$ cat src/rtl/mips_pkg.sv
// Shared MIPS core definitions: memory access size codes and the MEM-stage state type.
package mips_pkg;

  localparam logic [1:0] MEM_BYTE = 2'b00;
  localparam logic [1:0] MEM_HALF = 2'b01;
  localparam logic [1:0] MEM_WORD = 2'b10;

  typedef enum logic [1:0] {
    ST_IDLE = 2'b00,
    ST_REQ  = 2'b01,
    ST_DONE = 2'b10
  } mem_state_t;

  // The illegal size code 2'b11 is handled like a word access.
  function automatic logic is_misaligned(input logic [1:0] size, input logic [1:0] addr_lo);
    logic mis;
    case (size)
      MEM_BYTE: mis = 1'b0;
      MEM_HALF: mis = addr_lo[0];
      default:  mis = (addr_lo != 2'b00);
    endcase
    return mis;
  endfunction

endpackage

$ cat src/rtl/load_align.sv
// Picks the addressed byte/half/word out of a read word and zero- or sign-extends it.
module load_align (
  input  logic [31:0] rdata,
  input  logic [1:0]  addr_lo,
  input  logic [1:0]  size,
  input  logic        sign_ext,
  output logic [31:0] result
);
  import mips_pkg::*;

  logic [7:0]  byte_val;
  logic [15:0] half_val;

  always_comb begin
    byte_val = rdata[{addr_lo, 3'b000} +: 8];
    half_val = addr_lo[1] ? rdata[31:16] : rdata[15:0];
    case (size)
      MEM_BYTE: result = {{24{sign_ext & byte_val[7]}}, byte_val};
      MEM_HALF: result = {{16{sign_ext & half_val[15]}}, half_val};
      default:  result = rdata;
    endcase
  end

endmodule

$ cat src/rtl/mem_stage.sv
// MEM stage: runs loads/stores over a req/ack data port, stalls upstream while
// an access is outstanding and registers the result into the MEM/WB boundary.
module mem_stage #(
  parameter int unsigned TIMEOUT = 16
) (
  input  logic        clk,
  input  logic        rst,
  input  logic        mem_regWriteEn,
  input  logic [4:0]  mem_regWriteAddr,
  input  logic [31:0] mem_regWriteData,
  input  logic        mem_memRead,
  input  logic        mem_memWrite,
  input  logic [1:0]  mem_memSize,
  input  logic        mem_memSigned,
  input  logic [31:0] mem_storeData,
  output logic        dmem_req,
  output logic        dmem_we,
  output logic [31:0] dmem_addr,
  output logic [3:0]  dmem_be,
  output logic [31:0] dmem_wdata,
  input  logic        dmem_ack,
  input  logic [31:0] dmem_rdata,
  output logic        mem_stall,
  output logic        wb_regWriteEn,
  output logic [4:0]  wb_regWriteAddr,
  output logic [31:0] wb_regWriteData,
  output logic        mem_misalign,
  output logic        mem_buserr
);
  import mips_pkg::*;

  localparam int CNT_W = (TIMEOUT < 2) ? 1 : $clog2(TIMEOUT + 1);
  localparam logic [CNT_W-1:0] CNT_LAST = CNT_W'(TIMEOUT - 1);

  mem_state_t       state_q, state_d;
  logic [CNT_W-1:0] cnt_q, cnt_d;
  logic [31:0]      rdata_q, rdata_d;
  logic             wb_en_q, wb_en_d;
  logic [4:0]       wb_addr_q, wb_addr_d;
  logic [31:0]      wb_data_q, wb_data_d;
  logic             misalign_q, misalign_d;
  logic             buserr_q, buserr_d;

  logic        mem_op;
  logic        misaligned;
  logic        timeout_hit;
  logic [1:0]  a_lo;
  logic [31:0] load_result;

  assign a_lo        = mem_regWriteData[1:0];
  assign mem_op      = mem_memRead | mem_memWrite;
  assign misaligned  = is_misaligned(mem_memSize, a_lo);
  assign timeout_hit = (TIMEOUT != 0) && (cnt_q == CNT_LAST) && !dmem_ack;

  load_align u_load_align (
    .rdata    (rdata_q),
    .addr_lo  (a_lo),
    .size     (mem_memSize),
    .sign_ext (mem_memSigned),
    .result   (load_result)
  );

  // The abort cycle already releases the stall so upstream moves on with the bus error.
  assign dmem_req  = !rst && (state_q == ST_REQ);
  assign mem_stall = !rst && (((state_q == ST_IDLE) && mem_op && !misaligned) ||
                              ((state_q == ST_REQ) && !timeout_hit));
  assign dmem_we   = dmem_req & mem_memWrite;
  assign dmem_addr = {mem_regWriteData[31:2], 2'b00};

  always_comb begin
    dmem_be    = 4'b1111;
    dmem_wdata = mem_storeData;
    case (mem_memSize)
      MEM_BYTE: begin
        dmem_be    = 4'b0001 << a_lo;
        dmem_wdata = {4{mem_storeData[7:0]}};
      end
      MEM_HALF: begin
        dmem_be    = a_lo[1] ? 4'b1100 : 4'b0011;
        dmem_wdata = {2{mem_storeData[15:0]}};
      end
      default: ;
    endcase
  end

  always_comb begin
    state_d    = state_q;
    cnt_d      = cnt_q;
    rdata_d    = rdata_q;
    wb_en_d    = wb_en_q;
    wb_addr_d  = wb_addr_q;
    wb_data_d  = wb_data_q;
    misalign_d = 1'b0;
    buserr_d   = 1'b0;
    case (state_q)
      ST_IDLE: begin
        if (!mem_op) begin
          wb_en_d   = mem_regWriteEn;
          wb_addr_d = mem_regWriteAddr;
          wb_data_d = mem_regWriteData;
        end else if (misaligned) begin
          wb_en_d    = 1'b0;
          misalign_d = 1'b1;
        end else begin
          // Bubble into writeback while the access is in flight.
          wb_en_d = 1'b0;
          cnt_d   = '0;
          state_d = ST_REQ;
        end
      end
      ST_REQ: begin
        wb_en_d = 1'b0;
        if (dmem_ack) begin
          rdata_d = dmem_rdata;
          state_d = ST_DONE;
        end else if (timeout_hit) begin
          buserr_d = 1'b1;
          state_d  = ST_IDLE;
        end else if (cnt_q != '1) begin
          cnt_d = cnt_q + CNT_W'(1);
        end
      end
      ST_DONE: begin
        wb_en_d   = mem_regWriteEn;
        wb_addr_d = mem_regWriteAddr;
        wb_data_d = mem_memRead ? load_result : mem_regWriteData;
        state_d   = ST_IDLE;
      end
      default: state_d = ST_IDLE;
    endcase
  end

  always_ff @(posedge clk) begin
    if (rst) begin
      state_q    <= ST_IDLE;
      cnt_q      <= '0;
      rdata_q    <= '0;
      wb_en_q    <= 1'b0;
      wb_addr_q  <= '0;
      wb_data_q  <= '0;
      misalign_q <= 1'b0;
      buserr_q   <= 1'b0;
    end else begin
      state_q    <= state_d;
      cnt_q      <= cnt_d;
      rdata_q    <= rdata_d;
      wb_en_q    <= wb_en_d;
      wb_addr_q  <= wb_addr_d;
      wb_data_q  <= wb_data_d;
      misalign_q <= misalign_d;
      buserr_q   <= buserr_d;
    end
  end

  assign wb_regWriteEn   = wb_en_q;
  assign wb_regWriteAddr = wb_addr_q;
  assign wb_regWriteData = wb_data_q;
  assign mem_misalign    = misalign_q;
  assign mem_buserr      = buserr_q;

endmodule

$ cat config.mk
export PLATFORM = asap7
export DESIGN_NAME = mem_stage
export DESIGN_NICKNAME = d
export VERILOG_FILES = /design/src/rtl/mips_pkg.sv /design/src/rtl/load_align.sv /design/src/rtl/mem_stage.sv
export SDC_FILE = /design/constraint.sdc
export NUM_CORES = 1
export LEC_CHECK = 0
export ABC_CLOCK_PERIOD_IN_PS = 190
export BUFFER_PORTS_ARGS = -buffer_cell BUFx2_ASAP7_75t_R
export CAP_MARGIN = 20
export CORE_ASPECT_RATIO = 0.75
export CORE_UTILIZATION = 30
export CORNER = BC
export CTS_BUF_LIST = BUFx16f_ASAP7_75t_R
export DETAILED_ROUTE_END_ITERATION = 10
export PLACE_DENSITY = 0.63
export SYNTH_ARGS = -nofsm -noshare
export SYNTH_HDL_FRONTEND = slang
export SYNTH_HIERARCHICAL = 1
export SYNTH_MINIMUM_KEEP_SIZE = 0
export SYNTH_SLANG_ARGS = --single-unit
$ cat constraint.sdc
# times in ps, capacitances in fF
create_clock -name clk -period 190 [get_ports clk]
set_input_delay 19 -clock clk [delete_from_list [all_inputs] [get_ports clk]]
set_output_delay 19 -clock clk [all_outputs]
set_load 2 [all_outputs]
**Word level (Yosys, flattened, before mapping)**

Index checks and enable logic that the tools add are counted.

- Flip-flop bits (word level): 79
- Latch bits: 0
- Bits in writable memories: 0
- Bits in read-only memories: 0
- Input bits: 110
- Output and inout bits: 111
- Logic and storage cells: 79
- Memories kept: 0

- $add $sub $neg: 1
- $mul: 0
- Divide/modulo/power cells: 0
- $lt $le $gt $ge: 0
- Equality and inequality tests: 12
- Shift-type cells: 2
- Mux-type cells: 26
- Bitwise operators: 7
- Reductions and logical operators: 23

Operator list:

| cell | number |
|---|---|
| 32-bit case mux with 2 select lines | 3 |
| 32-bit 2-to-1 mux | 2 |
| 32-bit by 6-bit variable part select with 8-bit output | 1 |
| 5-bit 2-to-1 mux | 6 |
| 5-bit case mux with 2 select lines | 2 |
| 16-bit 2-to-1 mux | 1 |
| 2-bit inequality test (second input constant) | 5 |
| 2-bit 2-to-1 mux | 4 |
| 4-bit case mux with 2 select lines | 1 |
| 1-bit logical AND | 6 |
| 6-bit AND reduction | 1 |
| 2-bit nonzero test | 3 |
| 3-bit OR reduction | 2 |
| 5-bit by 1-bit adder with 5-bit output (second input constant) | 1 |
| 5-bit by 4-bit == test with 1-bit output (second input constant) | 1 |
| 5-bit inequality test (second input constant) | 1 |
| 2-bit by 1-bit == test with 1-bit output (second input constant) | 2 |
| 1-bit logical NOT | 4 |
| 2-bit logical NOT | 2 |
| 4-bit 2-to-1 mux | 1 |
| 2-bit case mux with 2 select lines | 1 |
| 2-bit AND reduction | 2 |
| 1-bit by 2-bit << shifter with 4-bit output (first input constant) | 1 |
| 1-bit bitwise AND | 3 |
| other kinds (11) | 15 |

**Depth between registers and ports, before layout**

Gate-level depths: netlist (run 1).

- Word-level depth: 6
- Depth in mapped cells: 9
- Depth with buffers taken out: 8

**Cells and area by module**

The synthesis (run 1) kept the hierarchy.

Modules (own cells, without submodules):

| module | instances | cells each | area each (µm²) | seq. area each (µm²) |
|---|---|---|---|---|
| mem_stage | 1 | 568 | 63.700 | 23.036 |
| load_align | 1 | 82 | 9.521 | 0.000 |

**Worst setup path after synthesis (run 1)**

Ideal clock, no wire load.

- Kind: register to register
- Start: reg rdata_q[31]
- End: reg wb_data_q[15], in the netlist wb_regWriteData[15]
- Setup time: 10.1 ps
- Arrival: 210.0 ps
- Data required time: 179.9 ps
- Path slack: -30.1 ps
- Cell stages (with the launch flop): 10
- Buffers on the path: 1
- Clock period less this slack: 220.1 ps
- Path through: DFFHQNx1 > INVx1 > AND2x2 > AO21x1 > AO32x2 > BUFx6f > AO222x2 > AND2x2 > AO21x1 > OA211x2

- Word-level cells in the longest chain between the ends: 5
- Elaborated cells on any way between the ends: 6
- Those cells by class: shift: 1; mux: 4; bitwise: 1

Ends and longest elaborated chain:

| what | line | RTL |
|---|---|---|
| from (decl) | mem_stage.sv:37 | `logic [31:0] rdata_q, rdata_d;` |
| from (signal assigned) | mem_stage.sv:146 | `rdata_q <= rdata_d;` |
| 32-bit by 6-bit variable part select with 8-bit output | load_align.sv:15 | `byte_val = rdata[{addr_lo, 3'b000} +: 8];` |
| 1-bit bitwise AND | load_align.sv:18 | `MEM_BYTE: result = {{24{sign_ext & byte_val[7]}}, byte_val};` |
| 32-bit case mux with 2 select lines (*) | load_align.sv:17 | `case (size)` |
| net load_result[15] | mem_stage.sv:48 | `logic [31:0] load_result;` |
| 32-bit 2-to-1 mux (*) | mem_stage.sv:126 | `wb_data_d = mem_memRead ? load_result : mem_regWriteData;` |
| 32-bit case mux with 2 select lines (*) | mem_stage.sv:95 | `case (state_q)` |
| to (signal assigned) | mem_stage.sv:149 | `wb_data_q <= wb_data_d;` |
| to (decl) | mem_stage.sv:40 | `logic [31:0] wb_data_q, wb_data_d;` |

Mark *: on every way through the listed nets, which the timed path passes. The rest lies on a longest branch.
A chain may end at the register's enable or synchronous reset.

**Final worst setup path (run 1)**

- Start: reg rdata_q[31]
- End: reg wb_data_q[26], in the netlist wb_regWriteData[26]

- Word-level cells in the longest chain between the ends: 5
- Elaborated cells on any way between the ends: 7
- Those cells by class: shift: 1; mux: 4; bitwise: 2

Ends and longest elaborated chain:

| what | line |
|---|---|
| 32-bit by 6-bit variable part select with 8-bit output or 16-bit 2-to-1 mux (tied branches) | load_align.sv:15, load_align.sv:16 |
| 1-bit bitwise AND, on equally long branches | load_align.sv:18, load_align.sv:19 |
| 32-bit case mux with 2 select lines (*) | load_align.sv:17 |
| net load_result[26] | mem_stage.sv:48 |
| 32-bit 2-to-1 mux (*) | mem_stage.sv:126 |
| 32-bit case mux with 2 select lines (*) | mem_stage.sv:95 |

Marked as above.

==> impl_results.md, run 1 <==
* Status: finished, violations left
* Failing checks: negative setup slack
* Clock Tree Buf Depth at 2
* Ant. Diodes at 0
* Total power at 2120 µW
* Top Ports at roughly 220
* Tmin final at between 200 and 250 ps
* DRT antenna net count at 0
* Worst hold path depth at 2
* Commonest non-fill, non-tap cell in the layout: BUFx2
* Hold Fails Final Rpt at 0
* Final Wtd Congestion at roughly 0.56
* Layout Cells excl Fill at 980
* Syn. warnings at 33
* Synth-to-layout area growth at 33.3%
* Reg area at about 23 µm²
* Yosys reg bits at 79
* PD cells at roughly 22000 nW/µm²
* Drt first pass iters at 4
* Skew final at between 3 and 4 ps
* Post-placement cell count at roughly 920
* Netlist cell types at 28
* RSZ-0062 raised after global routing: yes
* Grt ovf at 0
* Critical path arrival at between 200 and 250 ps
* WL/cell at 2.19 µm
* Relative max-transition margin at 69.9%
* CP Max Fanout at 16
* Max Fclk at around 4700 MHz
* Root buffer cell: BUFx16f
* CP required at 224 ps
* M4 WL at 216 µm
* Vert. Die Dim at 15.5 µm
* Final Slew Violations at 0
* Final wirelength at about 2.1 mm
* LEAKAGE at 0.0643 µW
* Port buffer count at ~220
* Syn Inst Count at 650
* M3 WL post-DR at 887 µm
* Worst-Skew Late Latency at 39 ps
* Multi-input logic area at between 30 and 40 µm²
* Clock-pin slew on the worst setup and hold paths at ~10 ps
* Overall routing resource usage at roughly 8.0%
* Nets@finish at just under 1k
* Core area at between 200 and 250 µm²
* First-pass GRT wire length at 3.19 mm
* WL M2 at 904 µm
* DR iter-0 viols at 210
* Peak VDD IR at ~8.5 mV
* DRC at 0
* CP Class: reg2reg
* Register area share after synthesis at 31.5%
* Most frequent cells in the layout: BUFx2, AO21x1, INVx1, DFFHQNx1, AND2x2
* CTS Buf Count at 9
* Tightest Pin Transition at approximately 96 ps
* Synthesized area at around 73 µm²
* Startpoint class of the critical path: register
* Share of cells above drive strength 1 at between 50% and 60%
* # fillers at 1236
* Ys flop type: DFFHQNx1
* Vias in the first global route at 5982
* Post-synth ARST share at 0%
* Die width at around 20 µm
* Die ar. at between 300 and 400 µm²
* CP endpoint kind: register
* Via count at ~6.8k
* Worst setup margin at -21.4 ps
* Starting Density at between 30% and 40%
* CTS Sinks at roughly 80
* Mean Syn Cell Area at approximately 0.11 µm²
* Max Cap Viol at 0
* Clock tree from TritonCTS: done
* Vias/cell at around 6.9
* Core Rows at between 40 and 50
* Period Utilization, post-route at 111%
* Hold Crit Class: in2reg
* HPWL Detailed at approximately 1.7 mm
* Pin count of the biggest net entering global routing at just over 40
* Finish-stage setup viols at 27
* H-tree levels at 3
* R2R depth at 10
-- registers in the layout, summed over array words and instances, names as in the netlist --
name	count
wb_regWriteAddr	5
mem_buserr	1
cnt_q	5
state_q	2
mem_misalign	1
rdata_q	32
wb_regWriteEn	1
wb_regWriteData	32
-- metal layers --
layer,global-route usage [%],part of all wire [%],vias up
M5,3.24,6.3,0
M7,0,0,-
M3,13.4,41,517
M4,2.63,10,156
M1,-,-,2655
M6,0,0,0
M2,20.4,42,3449
-- Yosys cell counts, types with 3 or more instances --
cell type | number | area (µm²)
BUFx3 | 7 | 0.612
AND2x2 | 73 | 6.39
AO221x1 | 16 | 2.33
NAND2x1 | 36 | 3.15
BUFx6f | 5 | 0.729
AOI21x1 | 3 | 0.350
INVx1 | 90 | 3.94
BUFx2 | 81 | 5.90
OA21x2 | 15 | 1.53
AND3x1 | 5 | 0.437
AO21x1 | 124 | 10.8
OA211x2 | 70 | 8.16
OR3x1 | 6 | 0.525
OR4x1 | 3 | 0.306
OR2x2 | 3 | 0.262
DFFHQNx1 | 79 | 23.0
AO222x2 | 15 | 2.62
NOR2x1 | 7 | 0.612
-- worst max-delay path, stage by stage, from the launching register on --
cell and delay (ps):
DFFHQNx1 39, INVx1 10, AND2x2 15, AO21x2 22
BUFx3 15, AND3x1 13, BUFx6f 17, AO221x1 22
AND2x2 15, AO21x1 16, OA211x2 22
-- through the flow --
step	hold slack (ps)	util (%)	cell area [µm²]	setup TNS (ps)	setup slack, ps
floorplan	21.8	-	73.3	-514	-28.1
global placement	38.4	37.7	89.7	-804	-37.2
detailed placement	38.5	37.7	89.7	-861	-39.4
CTS	0.344	40.9	97.2	-433	-19.2
global route	0.594	41.0	97.6	-596	-27.0
finish	1.78	41.0	97.6	-480	-21.4
-- kinds of logic after synthesis --
| kind of cell | Yosys count | synth area share (%) |
|---|---|---|
| compound gates | 248 | 36.1 |
| buf+inv | 184 | 15.4 |
| flops | 79 | 31.5 |
| other cells | 1 | 0.0597 |
| simple gates | 138 | 16.9 |
-- what timing repair did --
item | CTS | global route
hold buffers | 29 | 0
endpoints found under the setup margin | 27 | 39
gates resized for setup | 7 | 6
pin swaps | 13 | 6
setup buffers | 7 | 2
gates cloned | 3 | 0
hold endpoints to repair | 30 | 0
-- final timing paths --
| path | slack, ps | start | to |
|---|---|---|---|
| worst min-delay path | 2 | mem_regWriteAddr[0] | wb_regWriteAddr[0]$_SDFFE_PP0P_ |
| worst max register to register | -21 | rdata_q[31]$_SDFFE_PP0P_ | wb_regWriteData[26]$_SDFFE_PP0P_ |
| worst min register to register | 44 | cnt_q[4]$_SDFFE_PP0P_ | cnt_q[4]$_SDFFE_PP0P_ |
| worst max-delay path | -21 | rdata_q[31]$_SDFFE_PP0P_ | wb_regWriteData[26]$_SDFFE_PP0P_ |
-- layout make-up --
type / count / area share (%)
flip-flops and latches: 79 / 23.6
tie cells: 2 / 0.0896
multi-input cells: 389 / 40.3
clock inverters: 6 / 1.26
well taps: 98 / 2.93
clock buffers: 10 / 3.29
repair buffers: 306 / 24.4
inverters: 90 / 4.05
-- report_power, final --
group / switching (µW) / total [µW] / internal (µW)
Clock: 340 / 852 / 512
Sequential: 19.6 / 715 / 696
Combinational: 256 / 553 / 297
Total: 616 / 2120 / 1500
Power figures use the tool's default switching activity.
==> run 2: changes to the inputs <==
- TNS_END_PERCENT: not set -> 5
==> run 2 against run 1 <==
  * The flow still finishes with violations (negative setup slack)
  * Cell count fell by 0.51%
  * First-iteration DRC count grew 26%
  * Setup slack worse by 3.0 ps
  * Clock power increased by 5.0%
  * Design area shrank 0.39%
  * Combinational power about the same
  * Worst hold slack about the same
  * Flip-flop and latch count unchanged
  * Via count down 0.81%
  * Register-to-register slack worse by 3 ps
  * Largest power group unchanged
==> impl_results.md, run 2 (synthesized netlist as in run 1, its figures left out) <==
* Status: finished, violations left
* Failing checks: negative setup slack
* CP cell instances: INVx1, AND2x2, AO21x1, AO32x2, BUFx6f, AO222x2, AND2x2, AO21x1, OA211x2
* WL/cell at 2.19 µm
* Period Utilization, post-route at 113%
* Max Fclk at between 4000 and 5000 MHz
* Switching part of the total at 28.4%
* Hold Crit Class: in2reg
* CTS Sinks at between 70 and 80
* DRT antenna net count at 0
* DRC at 0
* CP Max Fanout at 6
* Clock power share at between 40% and 50%
* DR iter-0 viols at roughly 270
* Core Rows at 49
* Relative max-transition margin at between 70% and 80%
* Max Cap Viol at 0
* Logic pwr share at between 20% and 30%
* Hold Fails Final Rpt at 0
* Clock Tree Buf Depth at 2
* Most frequent cells in the layout: BUFx2, AO21x1, INVx1, DFFHQNx1, AND2x2
* Nets@finish at about 980
* Sw power at 615 µW
* RSZ-0062 raised after global routing: yes
* Synth-to-layout area growth at 32.8%
* Pin count of the biggest net entering global routing at 42
* H-tree levels at 3
* Clock-pin slew on the worst setup and hold paths at ~11 ps
* Tightest Pin Transition at approximately 80 ps
* Skew final at roughly 5.4 ps
* Worst setup margin at -24.3 ps
* Final Slew Violations at 0
* Slowest cell on crit path: DFFHQNx1
* Commonest non-fill, non-tap cell in the layout: BUFx2
* Top Ports at ~220
* Final Wtd Congestion at between 0.5 and 0.6
* Total power at ~2200 µW
* Starting Density at between 30% and 40%
* Startpoint class of the critical path: register
* Tmin final at 214 ps
* CP required at 223 ps
* PD cells at 22200 nW/µm²
* Port buffer count at 218
* Drt first pass iters at 4
* Sequential share of power at 33.1%
* Die width at 20.0 µm
* Pre-CTS WS at -26.5 ps
* Max stage delay on crit path at 39 ps
* First-pass GRT wire length at ~3.2 mm
* Finish-stage setup viols at 26
* # fillers at 1253
* Final wirelength at about 2.1 mm
* Cell-internal power at roughly 1500 µW
* Via count at a little under 7k
* Ant. Diodes at 0
* CP delay by family, top: compound AO/OA/AOI/OAI gates
* Vert. Die Dim at 15.5 µm
* Crit path buf inv count at 2
* Worst-Skew Late Latency at 40 ps
* CP endpoint kind: register
* Vias/cell at approximately 7
* Root buffer cell: BUFx16f
* Core area at roughly 240 µm²
* Overall routing resource usage at 8.07%
* Critical path arrival at 247 ps
* CTS Buf Count at 9
* LEAKAGE at 0.0639 µW
* CP Class: reg2reg
* Peak VDD IR at 9.13 mV
* Clock tree from TritonCTS: done
* Share of cells above drive strength 1 at 57.5%
* Grt ovf at 0
* HPWL Detailed at approximately 1.7 mm
* Die ar. at between 300 and 400 µm²
* Vias in the first global route at a little over 6k
-- run 2: metal layers --
layer,track usage (%),routed length (µm),vias to the layer above
M4,2.79,229,161
M7,0,0,-
M1,-,-,2633
M5,3.47,151,0
M3,13.1,852,513
M2,20.5,898,3415
M6,0,0,0
-- run 2: through the flow --
stage               util [%]  cells  TNS (ps)  area [µm²]  hold WS (ps)
finish                  40.9    975      -530        97.2          1.81
global route            40.9    975      -646        97.2         0.251
CTS                     40.7    972      -505        96.8         0.196
detailed placement      37.8    926      -555        90.0          39.3
global placement        37.8    926      -536        90.0          38.6
floorplan                  -    651      -520        73.3          21.8
-- run 2: area by class of cell --
class / instances / area [µm²] / share of cell area [%]
multi-input combinational: 386 / 38.9 / 40.0
inverter: 90 / 3.97 / 4.08
clock buffer: 11 / 3.53 / 3.63
clock inverter: 5 / 1.08 / 1.11
tap: 98 / 2.86 / 2.94
timing repair buffer: 304 / 23.8 / 24.4
tie: 2 / 0.0875 / 0.0900
sequential: 79 / 23.1 / 23.7
-- run 2: worst paths after layout --
check / endpoint / startpoint / slack [ps] / cells after the start
min: rdata_q[15]$_SDFFE_PP0P_ / dmem_rdata[15] / 2 / 2
max: wb_regWriteData[14]$_SDFFE_PP0P_ / rdata_q[31]$_SDFFE_PP0P_ / -24 / 9
min reg2reg: cnt_q[4]$_SDFFE_PP0P_ / cnt_q[4]$_SDFFE_PP0P_ / 45 / 2
max reg2reg: wb_regWriteData[14]$_SDFFE_PP0P_ / rdata_q[31]$_SDFFE_PP0P_ / -24 / 9
-- run 2: timing repair --
item | CTS | global route
gates resized for setup | 2 | 5
hold buffers | 28 | 1
pin swaps | 6 | 3
setup buffers | 1 | 2
endpoints found under the setup margin | 26 | 48
gates cloned | 1 | 0
endpoints found under the hold margin | 29 | 1
-- run 2: power by group through the flow --
stage                     clock [µW]  sequential, µW  combinational, µW
after global routing             916             717                577
after global placement             0             733                535
after detailed placement           0             734                535
after CTS                        900             717                551
after floorplan                    0             732                367
final                            895             716                552
